$ cat src/rtl/aes_frame_tx.sv
`default_nettype none
// ============================================================================
// Module   : aes_frame_tx
// Function : Serialises one AES request (block, key size, key, mode) into a
//            byte stream framed by a continuous write strobe.
// Revision : 1.0 - initial release
// ============================================================================
module aes_frame_tx #(
    parameter logic [7:0] ENC_CODE = 8'h01,
    parameter logic [7:0] DEC_CODE = 8'h00
) (
    input  logic         clk,
    input  logic         reset,
    input  logic         start,
    input  logic [127:0] block,
    input  logic [255:0] key,
    input  logic [1:0]   key_len,
    input  logic         encrypt,
    output logic         we,
    output logic [7:0]   Indata,
    output logic         busy,
    output logic         done,
    output logic         err
);
    typedef enum logic [2:0] {
        S_IDLE  = 3'd0,
        S_START = 3'd1,
        S_DATA  = 3'd2,
        S_KSIZE = 3'd3,
        S_KEY   = 3'd4,
        S_MODE  = 3'd5,
        S_DONE  = 3'd6
    } state_t;

    localparam logic [1:0] c_klen_illegal = 2'b11;
    localparam logic [4:0] c_data_last    = 5'd15;

    state_t       r_state;
    state_t       w_state_next;
    logic [4:0]   r_cnt;
    logic [4:0]   w_cnt_next;
    logic [127:0] r_block;
    logic [255:0] r_key;
    logic [1:0]   r_key_len;
    logic         r_encrypt;
    logic         r_we;
    logic [7:0]   r_indata;
    logic         r_busy;
    logic         r_done;
    logic         r_err;

    logic         w_accept;
    logic         w_reject;
    logic         w_we_next;
    logic [7:0]   w_indata_next;
    logic [7:0]   w_ksize;
    logic [4:0]   w_key_last;
    logic [127:0] w_block_sh;
    logic [255:0] w_key_sh;

    assign w_accept = (r_state == S_IDLE) && start && (key_len != c_klen_illegal);
    assign w_reject = (r_state == S_IDLE) && start && (key_len == c_klen_illegal);

    always_comb begin
        w_ksize    = 8'd32;
        w_key_last = 5'd31;
        case (r_key_len)
            2'b00: begin
                w_ksize    = 8'd16;
                w_key_last = 5'd15;
            end
            2'b01: begin
                w_ksize    = 8'd24;
                w_key_last = 5'd23;
            end
            default: ;
        endcase
    end

    always_comb begin
        w_state_next = r_state;
        w_cnt_next   = r_cnt;
        unique case (r_state)
            S_IDLE: begin
                if (w_accept) w_state_next = S_START;
            end
            S_START: begin
                w_state_next = S_DATA;
                w_cnt_next   = 5'd0;
            end
            S_DATA: begin
                if (r_cnt == c_data_last) begin
                    w_state_next = S_KSIZE;
                    w_cnt_next   = 5'd0;
                end else begin
                    w_cnt_next = r_cnt + 5'd1;
                end
            end
            S_KSIZE: begin
                w_state_next = S_KEY;
                w_cnt_next   = 5'd0;
            end
            S_KEY: begin
                if (r_cnt == w_key_last) begin
                    w_state_next = S_MODE;
                    w_cnt_next   = 5'd0;
                end else begin
                    w_cnt_next = r_cnt + 5'd1;
                end
            end
            S_MODE:  w_state_next = S_DONE;
            S_DONE:  w_state_next = S_IDLE;
            default: begin
                w_state_next = S_IDLE;
                w_cnt_next   = 5'd0;
            end
        endcase
    end

    // Outputs are decoded from the next state so the registered copies line up with the state.
    assign w_block_sh = r_block << {w_cnt_next, 3'b000};
    assign w_key_sh   = r_key << {w_cnt_next, 3'b000};

    always_comb begin
        w_we_next     = 1'b0;
        w_indata_next = 8'h00;
        case (w_state_next)
            S_START: w_we_next = 1'b1;
            S_DATA: begin
                w_we_next     = 1'b1;
                w_indata_next = w_block_sh[127:120];
            end
            S_KSIZE: begin
                w_we_next     = 1'b1;
                w_indata_next = w_ksize;
            end
            S_KEY: begin
                w_we_next     = 1'b1;
                w_indata_next = w_key_sh[255:248];
            end
            S_MODE: begin
                w_we_next     = 1'b1;
                w_indata_next = r_encrypt ? ENC_CODE : DEC_CODE;
            end
            default: ;
        endcase
    end

    always_ff @(posedge clk) begin
        if (reset) begin
            r_state   <= S_IDLE;
            r_cnt     <= 5'd0;
            r_block   <= '0;
            r_key     <= '0;
            r_key_len <= 2'b00;
            r_encrypt <= 1'b0;
            r_we      <= 1'b0;
            r_indata  <= 8'h00;
            r_busy    <= 1'b0;
            r_done    <= 1'b0;
            r_err     <= 1'b0;
        end else begin
            r_state <= w_state_next;
            r_cnt   <= w_cnt_next;
            if (w_accept) begin
                r_block   <= block;
                r_key     <= key;
                r_key_len <= key_len;
                r_encrypt <= encrypt;
            end
            r_we     <= w_we_next;
            r_indata <= w_indata_next;
            r_busy   <= (w_state_next != S_IDLE);
            r_done   <= (w_state_next == S_DONE);
            r_err    <= w_reject;
        end
    end

    assign we     = r_we;
    assign Indata = r_indata;
    assign busy   = r_busy;
    assign done   = r_done;
    assign err    = r_err;

endmodule
`default_nettype wire

$ cat config.mk
export PLATFORM = asap7
export DESIGN_NAME = aes_frame_tx
export DESIGN_NICKNAME = d
export VERILOG_FILES = /design/src/rtl/aes_frame_tx.sv
export SDC_FILE = /design/constraint.sdc
export NUM_CORES = 1
export LEC_CHECK = 0
export BUFFER_PORTS_ARGS = -buffer_cell BUFx4_ASAP7_75t_R
export CELL_PAD_IN_SITES_DETAIL_PLACEMENT = 0
export CELL_PAD_IN_SITES_GLOBAL_PLACEMENT = 1
export CORE_MARGIN = 1
export CORE_UTILIZATION = 40
export CORNER = BC
export CTS_CLUSTER_SIZE = 30
export DETAILED_ROUTE_END_ITERATION = 7
export PLACE_DENSITY = 0.76
export SLEW_MARGIN = 40
export SYNTH_ARGS = -nofsm -noshare
export SYNTH_HDL_FRONTEND = slang
export SYNTH_SLANG_ARGS = --single-unit
export TNS_END_PERCENT = 30
$ cat constraint.sdc
# times in ps, capacitances in fF
create_clock -name clk -period 440 [get_ports clk]
set_input_delay 66 -clock clk [delete_from_list [all_inputs] [get_ports clk]]
set_output_delay 66 -clock clk [all_outputs]
set_load 3 [all_outputs]
* Yosys cells after proc, flatten, opt, wreduce, memory -nomap -nowiden
Cells that the tools add are included.
Storage, ports and cells: flip-flop bits (word level) 407, bits in latches 0, bits in writable memories 0, bits in read-only memories 0, input port bits 390, output and inout bits 12, word-level logic and storage cells 51, memories kept 0
Cells by class: add/subtract/negate cells 1, multipliers 0, div/mod/pow operators 0, $lt $le $gt $ge 0, eq/ne operators 17, shift-type cells 2, multiplexer cells 12, bitwise operators 0, reduce and logical (&&, ||, !) cells 8
Operators with widths (count):
- $shl 256x8->256 | 1
- $shl 128x8->128 | 1
- $pmux 8 s4 | 1
- $eq 3x3->1 const B | 6
- $pmux 3 s6 | 1
- $pmux 5 s3 | 1
- $eq 3x2->1 const B | 4
- $pmux 6 s2 | 1
- $mux 5 | 2
- $pmux 5 s2 | 1
- $mux 3 | 3
- $eq 3x1->1 const B | 2
- $add 5x1->5 const B | 1
- $eq 5x4->1 const B | 1
- $eq 5x5->1 | 1
- $reduce_or 5->1 | 1
- $logic_and 1x1->1 | 3
- $logic_not 3->1 | 1
- $reduce_bool 3->1 | 1
- $reduce_or 3->1 | 1
- $eq 2x1->1 const B | 1
- $eq 2x2->1 const B | 1
- $logic_not 2->1 | 1
- $mux 1 | 2
- $ne 2x2->1 const B | 1

* Logic depth before layout (Yosys ltp)
Gate-level depths: netlist of the first run.
word-level depth 8, gate-level depth with buffers 12, depth with buffers taken out 8

* Worst setup path after synthesis of the first run
Ideal clock, no wire load.
kind register to register, start point reg r_state[2], end point reg r_indata[4] (netlist: Indata[4]), library setup time 14.0 ps, data arrival time 269.5 ps, required time 426.0 ps, setup slack 156.5 ps, stages on the path, launching flop included 11, buffers on the path 4, clock period less this slack 283.5 ps, path through DFFHQNx1 BUFx3 OR4x1 BUFx2 OA21x2 BUFx4f BUFx3 AO221x1 OA211x2 OR5x1 NAND3x1
Between the ends: longest elaborated chain between the ends 7, elaborated cells on any way between the ends 22, those cells by class eq/ne (10); shift (2); mux (6); reduce/logical (4)
RTL lines:
- start, declared | line 38 | state_t r_state;
- start signal, assigned | line 163 | r_state <= w_state_next;
- parallel branches: the longest is 6 deep, another holds $shl 256x8->256
- $pmux 8 s4 (*) | line 127 | case (w_state_next)
- end signal, assigned | line 172 | r_indata <= w_indata_next;
- end, declared | line 47 | logic [7:0] r_indata;
Every way passes the cells marked *. A chain may end at the register's enable or synchronous reset.

* Final worst setup path of the first run
start point reg r_cnt[0], end point reg r_indata[1] (netlist: Indata[1])
Between the ends: longest elaborated chain between the ends 5, elaborated cells on any way between the ends 16, those cells by class add/sub (1); eq/ne (6); shift (2); mux (7)
RTL lines:
- start, declared | line 40 | logic [4:0] r_cnt;
- start signal, assigned | line 164 | r_cnt <= w_cnt_next;
- $add 5x1->5, or another cell as far along | line 96, 108
- $mux 5, or another cell as far along | line 92 | if (r_cnt == c_data_last) begin
- $pmux 5 s3 / $pmux 3 s6 (equally long branches) | line 83 | unique case (r_state)
- $shl 256x8->256, or another cell as far along | line 122 | assign w_key_sh = r_key << {w_cnt_next, 3'b000};
- $pmux 8 s4 (*) | line 127
Mark *: on every way between the ends. The rest lies on a longest branch, timed or not.

==> impl_metrics.json, run 1 <==
{
  "status": "completed",
  "final_util_pct": 47.0,
  "wire_per_inst_um": 3.19,
  "die_y_um": 28.7,
  "cts_resized": 0,
  "cp-startpoint": "r_cnt[0]",
  "leakagePower_nw": 219,
  "hold_start": "key_len[1]",
  "drc": 0,
  "pwr-share-seq_pct": 44.1,
  "rsz0062_at_grt": "no",
  "drt-total-wl_mm": 8.20,
  "fin_worst_skew_ps": 10.5,
  "track_usage_pct": 11.4,
  "firstDrtPassIters": 4,
  "pwr-share-comb_pct": 25.4,
  "setup_viol": 0,
  "ys_seq_area_share_pct": 41.6,
  "grt_pass1_wl_mm": 11.9,
  "maxSlewViolCount": 0,
  "start_util_pct": 40.4,
  "synth_area_per_cell_um2": 0.137,
  "first_global_vias": 19700,
  "tightest_slew_ps": 262,
  "drt_iter0_markers": 812,
  "clock_path_buffers": 3,
  "postLayoutCellArea_um2": 332,
  "switchingPower_mw": 1.02,
  "htree_levels": 1,
  "synth_nets": 2466,
  "clkTransAtPathRegs_ps": 15,
  "layout-drive-gt1-share_pct": 54.0,
  "netlist_instances": 2076,
  "cts_setup_buffers": 0,
  "hold_violations": 0,
  "place_congestion": 0.597,
  "intPower_mw": 2.79,
  "hold_path_class": "input port to flop",
  "syn-cell-area_um2": 285,
  "r2r_slack_ps": 48,
  "switching_share_pct": 26.9,
  "period_share_pct": 89.0,
  "dpl.hpwl_mm": 5.84,
  "crit_arrival_ps": 447,
  "required_ps": 495,
  "grt_overflow_total": 0,
  "cts.sinks": 407,
  "holdWs_ps": 10.8,
  "nets": 2698,
  "final_common_cell": "OA211x2",
  "synth_cell_types": 37,
  "rows": 98,
  "ys_warn_count": 1,
  "highest_layer": "M5",
  "critPathMaxFanout": 73,
  "vias_per_cell": 8.60,
  "placedInstanceArea_um2": 320,
  "core_area_um2": 706,
  "yosys_register_bits": 407,
  "p_clk_share_pct": 30.6,
  "grt_max_degree": 130,
  "fin_setup_tns_ps": 0,
  "syn_to_final_growth_pct": 16.4,
  "vias": 22100,
  "cts_made_buffers": 23,
  "critPathCaptureType": "flop",
  "die_w_um": 28.7,
  "stdcell_count": 2570,
  "cap_violations": 0,
  "critPathLaunchType": "flop",
  "worst-setup-path-type": "flop to flop",
  "wl_m4_um": 836,
  "slew_headroom_pct": 18.1,
  "die-area_um2": 824,
  "clock.fmax_ghz": 2.55,
  "num_antenna_cells": 0,
  "drt-m2-wl_mm": 3.16,
  "r2r_start": "r_cnt[0]",
  "layout_min_cycle_time_ps": 392,
  "wl_m3_mm": 3.82,
  "ios": 402,
  "layout_common_cells": "OA211x2 (515), DFFHQNx1 (407), BUFx4 (401)",
  "cts_hold_buf": 0,
  "cellPowerDensity_nw_per_um2": 11500,
  "peakVddDrop_v": 0.00462,
  "antenna_left": 0,
  "root_buffer": "BUFx8",
  "clock_latency_ps": 76,
  "place.port_buffers": 401,
  "placed_cells": 2524,
  "cts_tree": "done"
}
==> worst paths after layout <==
check | to | depth (start not counted)
worst min-delay path | err | 2
worst max register to register | Indata[1] | 10
worst min register to register | r_block[89] | 2
worst max-delay path | Indata[1] | 10
==> cell usage after synthesis, drive strengths merged <==
master  number  area (um2)
AO22         1       0.131
AND3        14        1.22
AND2       169        14.8
AO211        6        1.40
AO221       70        10.2
OAI21        8       0.933
NOR2         2       0.175
INV         26        1.15
OR4         18        1.84
BUF        232        17.4
XNOR2        4       0.685
AND4        11        1.12
DFFHQN     407         119
AO32         4       0.467
OA211      515        60.1
NAND3        5       0.802
OR2          8       0.700
OR3         16        1.41
AOI21        2       0.233
AND5         2       0.233
AOI22        1       0.146
AO21        85        7.44
AO31         1       0.233
NAND2      393        34.4
AO33         1       0.146
OR5          6       0.700
NOR3         3       0.481
OA21        36        3.67
OA33        27        3.94
OA22         3       0.437
==> sequential cells by signal, summed over array words and instances (netlist names), 2 cells and up <==
register / count
r_key: 256
r_block: 128
Indata: 8
r_cnt: 5
r_state: 3
r_key_len: 2
==> power by group through the flow <==
| stage | logic (mW) | clock network [mW] | registers [mW] |
|---|---|---|---|
| floorplan | 0.759 | 0 | 1.70 |
| global placement | 0.939 | 0 | 1.72 |
| detailed placement | 0.943 | 0 | 1.72 |
| CTS | 0.947 | 1.17 | 1.68 |
| global route | 1.00 | 1.21 | 1.68 |
| finish | 0.966 | 1.16 | 1.68 |
==> layer usage <==
layer	vias up	track usage, %
M2	12200	27.2
M3	1515	22.0
M6	0	0
M5	0	3.10
M7	-	0
M4	310	3.43
M1	8084	-
==> logic make-up after synthesis <==
kind of cell	synth area share, %
AND/OR/NAND/NOR	20.3
buffers and inverters	6.50
XOR/XNOR	0.240
AO/OA/AOI/OAI	31.4
flip-flops	41.6
==> stage by stage <==
step	total power [mW]	worst slack [ps]
after global placement	2.66	92.6
after CTS	3.80	78.8
after detailed placement	2.66	84.4
after floorplan	2.46	156
after global routing	3.89	34.2
final	3.81	48.3
==> cell type report <==
cell class,count,area [um2]
clock buffers,35,9.65
clock inverters,6,1.12
fillers,3461,374
inverters,26,1.20
multi-input cells,1411,148
flip-flops and latches,407,119
well taps,246,7.17
repair buffers,439,46.1
==> worst max-delay path, cell delays in order, from the launching register on <==
cell	delay, ps
DFFHQNx1	62
XNOR2x1	25
XNOR2x2	38
OAI21x1	15
BUFx6f	23
BUFx16f	39
AND2x2	27
AO221x1	21
OA211x2	27
OR4x1	32
NAND3x1	12
(Power assumes the default switching activity.)
==> run 2: changes to the inputs <==
CORE_MARGIN = 2.5   (was 1)
PLACE_DENSITY = unset   (was 0.76)
PLACE_DENSITY_LB_ADDON = 0.1   (was unset)
==> run 2 against run 1 <==
  * Count of clock-buffer cells in the layout down 1
  * Non-clock buffer count down 5
  * Sequential cell count unchanged
  * Register-to-register slack worse by 35 ps
  * Via count up 0.53%
  * Power down 1.3%
  * Clock skew down 1.4 ps
  * Cell area down 0.44%
  * Wire length up 9.8%
  * Fmax down 8.2%
  * Global-route usage down 1.2 points
  * Sequential power about the same
  * Critical path type unchanged
  * Largest power group unchanged
==> impl_metrics.json, run 2 (synthesis results as in run 1) <==
{
  "cap_violations": 0,
  "track_usage_pct": 10.2,
  "slew_headroom_pct": 37.7,
  "clock_path_buffers": 3,
  "cts_setup_buffers": 0,
  "worst-path-buf-inv": 2,
  "fin_setup_tns_ps": 0,
  "pwr-share-comb_pct": 25.9,
  "slowest_stage": "DFFHQNx1",
  "htree_levels": 1,
  "rows": 98,
  "vias": 22200,
  "firstDrtPassIters": 4,
  "first_global_vias": 19500,
  "hold_path_class": "input port to flop",
  "grt_pass1_wl_mm": 12.7,
  "cts_tree": "done",
  "final_common_cell": "OA211x2",
  "cellPowerDensity_nw_per_um2": 11400,
  "drc": 0,
  "die-area_um2": 1010,
  "path_common_cell": "OA211x2",
  "num_antenna_cells": 0,
  "dp_slack_ps": 40.4,
  "cts_hold_buf": 0,
  "p_clk_share_pct": 29.5,
  "layout_common_cells": "OA211x2 (515), DFFHQNx1 (407), BUFx4 (401)",
  "drt-total-wl_mm": 9.00,
  "nets": 2694,
  "vias_per_cell": 8.65,
  "slowest_delay_ps": 76,
  "rsz0062_at_grt": "no",
  "switchingPower_mw": 1.03,
  "critPathMaxFanout": 37,
  "layout-drive-gt1-share_pct": 53.9,
  "grt_overflow_total": 0,
  "largest_reg_flops": 256,
  "leakagePower_nw": 218,
  "pwr-share-seq_pct": 44.7,
  "regMostFlops": "r_key",
  "intPower_mw": 2.73,
  "die_y_um": 31.7,
  "cts.sinks": 407,
  "drt_iter0_markers": 828,
  "status": "completed",
  "start_util_pct": 40.5,
  "clock.fmax_ghz": 2.34,
  "required_ps": 501,
  "cts_resized": 0,
  "critPathCaptureType": "flop",
  "antenna_left": 0,
  "cts_made_buffers": 24,
  "critPathLaunchType": "flop",
  "setup_slack_ps": 13.5,
  "critPathTopFamily": "compound AO/OA/AOI/OAI gates",
  "switching_share_pct": 27.3,
  "place_congestion": 0.574,
  "period_share_pct": 96.9,
  "place.port_buffers": 401,
  "crit_chain": "INVx2, AO21x2, NAND2x2, BUFx3, AO211x2, OA211x2, OA211x2, OAI21x1",
  "wire_per_inst_um": 3.51,
  "clock_latency_ps": 76,
  "layout_min_cycle_time_ps": 427,
  "hold_violations": 0,
  "grt_max_degree": 173,
  "root_buffer": "BUFx8",
  "r2r_slack_ps": 13,
  "peakVddDrop_v": 0.00554,
  "maxSlewViolCount": 0,
  "syn_to_final_growth_pct": 15.9,
  "dpl.hpwl_mm": 6.52,
  "fin_worst_skew_ps": 9.12,
  "die_w_um": 31.7,
  "ios": 402,
  "clkTransAtPathRegs_ps": 14,
  "tightest_slew_ps": 199,
  "crit_arrival_ps": 488,
  "worst-setup-path-type": "flop to flop",
  "core_area_um2": 704,
  "setup_viol": 0
}
[run 2: path summary, 6_finish.rpt]
kind,startpoint,endpoint,depth (start not counted)
max,r_state[0],Indata[5],8
min,reset,r_state[2],2
min reg2reg,r_block[122],r_block[122],2
max reg2reg,r_state[0],Indata[5],8
[run 2: metal layers]
metal | track usage [%] | wire (um)
M5 | 4.49 | 705
M2 | 23.1 | 3480
M7 | 0 | 0
M6 | 0 | 0
M4 | 4.68 | 1050
M3 | 18.0 | 3780
[run 2: area by class of cell]
cell class              count  area (um2)
flip-flops and latches    407         119
inverters                  26        1.20
multi-input cells        1411         148
fillers                  3654         374
well taps                 246        7.17
repair buffers            434        45.6
clock inverters             8       0.977
clock buffers              34        8.89
[run 2: worst register-to-register path, delay by kind of cell, from the launching register on]
family	cells	stage delay, ps
compound gates	5	145
buf+inv	2	122
flops	1	76
simple gates	1	72
[run 2: power groups by stage]
stage               Clock, mW  Sequential [mW]  Combinational (mW)
floorplan                   0             1.70               0.759
CTS                      1.12             1.68               0.962
global placement            0             1.72               0.959
finish                   1.11             1.68               0.974
detailed placement          0             1.72               0.956
global route             1.16             1.68                1.01
[run 2: through the flow]
step	hold slack, ps	utilization, %	power [mW]	instances	instance area (um2)
finish	8.91	46.9	3.76	2566	331
global route	4.33	46.9	3.85	2566	331
CTS	4.59	46.9	3.76	2565	330
detailed placement	55.6	45.5	2.68	2523	320
global placement	55.7	45.4	2.68	2521	320
floorplan	54.7	-	2.46	2076	285
==> run 3: changes to the inputs <==
HOLD_SLACK_MARGIN = 10.0   (was unset)
SETUP_SLACK_MARGIN = 50.0   (was unset)
==> run 3 against run 2 <==
  * Register-to-register slack better by 40 ps
  * Sequential power hardly changed
  * Clock skew is 0.28 ps lower
  * Non-clock buffer count is 84 higher
  * Cell count is 3.3% higher
  * Global-route usage hardly changed
  * Utilization is 0.90 points higher
  * Wire length is 0.72% higher
  * Clock power hardly changed
  * Largest cell class unchanged
  * Largest power group unchanged
==> impl_metrics.json, run 3 (synthesis results as in run 1) <==
{
  "clock.fmax_ghz": 2.59,
  "r2r_start": "r_cnt[0]",
  "layout_common_cells": "OA211x2 (515), DFFHQNx1 (407), BUFx4 (401)",
  "fillers": 3639,
  "clock_latency_ps": 76,
  "critPathCaptureType": "flop",
  "die-area_um2": 1010,
  "maxSlewViolCount": 0,
  "syn_to_final_growth_pct": 18.1,
  "fin_worst_skew_ps": 8.84,
  "layout_min_cycle_time_ps": 386,
  "antenna_left": 0,
  "ios": 402,
  "drc": 0,
  "tightest_slew_ps": 176,
  "cts_made_buffers": 24,
  "start_util_pct": 40.5,
  "worst-r2r-cell-count": 9,
  "cts_tree": "done",
  "regArea_um2": 119,
  "fin_setup_tns_ps": 0,
  "slowest_stage": "DFFHQNx1",
  "whs_path_depth": 2,
  "worst-path-buf-inv": 1,
  "nets": 2779,
  "critPathMaxFanout": 35,
  "path_common_cell": "OA211x2",
  "slew_headroom_pct": 44.9,
  "setup_slack_ps": 53.6,
  "cellPowerDensity_nw_per_um2": 11200,
  "cts.sinks": 407,
  "r2r_slack_ps": 54,
  "hold_path_class": "input port to flop",
  "cap_violations": 0,
  "die_y_um": 31.7,
  "holdPathEnd": "r_key[158]",
  "num_antenna_cells": 0,
  "firstDrtPassIters": 4,
  "placed_cells": 2523,
  "rr_endpoint": "Indata[0]",
  "worst-setup-path-type": "flop to flop",
  "grt_overflow_total": 0,
  "final_common_cell": "OA211x2",
  "slowest_delay_ps": 61,
  "dpl.hpwl_mm": 6.52,
  "setup_viol": 0,
  "rsz0062_at_grt": "yes",
  "status": "completed",
  "period_share_pct": 87.8,
  "critPathLaunchType": "flop",
  "first_global_vias": 19900,
  "hold_start": "key[158]",
  "clkTransAtPathRegs_ps": 19,
  "power.total_mw": 3.78,
  "vias": 22400,
  "drt-total-wl_mm": 9.07,
  "crit_chain": "XNOR2x1, XNOR2x2, OA21x2, BUFx6f, OA211x2, OR4x1, OA211x2, OA211x2, OAI21x1",
  "peakVddDrop_v": 0.00550,
  "regMostFlops": "r_key",
  "place.port_buffers": 401,
  "multiInputGateArea_um2": 148,
  "core_area_um2": 704,
  "leakagePower_nw": 222,
  "placedInstanceArea_um2": 320,
  "rows": 98,
  "htree_levels": 1,
  "stdcell_count": 2651,
  "dp_slack_ps": 40.4,
  "grt_pass1_wl_mm": 12.8,
  "die_w_um": 31.7,
  "place_congestion": 0.574,
  "vias_per_cell": 8.46,
  "clock_path_buffers": 3,
  "root_buffer": "BUFx8",
  "required_ps": 498,
  "crit_arrival_ps": 445,
  "critPathTopFamily": "compound AO/OA/AOI/OAI gates",
  "hold_violations": 0,
  "wire_per_inst_um": 3.42,
  "layout-drive-gt1-share_pct": 55.5,
  "drt_iter0_markers": 902,
  "track_usage_pct": 10.2,
  "largest_reg_flops": 256,
  "postLayoutCellArea_um2": 337,
  "grt_max_degree": 173
}
==> run 3: how the worst max path moves through the flow <==
stage | from | end | slack (ps) | cells past startpoint
3_5_place_dp | r_state[0] | Indata[0] | 40 | 8
3_3_place_gp | r_state[0] | Indata[0] | 48 | 8
6_report | r_cnt[0] | Indata[0] | 54 | 9
2_1_floorplan | r_state[2] | Indata[4] | 156 | 10
5_1_grt | r_cnt[0] | Indata[7] | 48 | 9
4_1_cts | r_state[0] | Indata[7] | 52 | 7
==> run 3: worst register-to-register path, delay by kind of cell (launching register included) <==
kind,cells,stage delay [ps]
AOI/OAI and AO/OA,5,175
xor gates and xnor gates,2,77
DFF,1,61
buffers and inverters,1,31
and+or+nand+nor,1,28
==> run 3: through the flow <==
stage                     util (%)  hold slack [ps]
after global placement        45.4             55.7
final                         47.8             13.0
after detailed placement      45.5             55.6
after global routing          47.8             10.0
after CTS                     47.7             10.0
after floorplan                  -             54.7
==> run 3: cell type report <==
type	count	share of cell area [%]
multi-input cells	1412	44.0
flip-flops and latches	407	35.2
repair buffers	518	15.3
clock buffers	34	2.64
well taps	246	2.13
inverters	26	0.359
clock inverters	8	0.290
==> run 3: report_power, final <==
part	switching (mW)	leakage [nW]	internal (mW)	total, mW
Combinational	0.403	146	0.586	0.989
Clock	0.531	9.34	0.576	1.11
Sequential	0.0995	65.8	1.58	1.68
==> run 3: what timing repair did <==
item                                    CTS  global route
setup buffers                             0             0
endpoints found under the hold margin    78             5
hold buffers                             79             5
endpoints found under the setup margin    8             8
gates resized for setup                   1             4
pin swaps                                 0             1
gates cloned                              0             1
==> run 3: routing by layer <==
layer	part of all wire [%]	vias up	wire [um]	global-route usage, %
M7	0	-	0	0
M6	0	0	0	0
M5	7.3	6	661	4.31
M4	11	307	1030	4.49
M3	43	1356	3870	18.3
M2	39	12500	3510	23.4
M1	-	8246	-	-
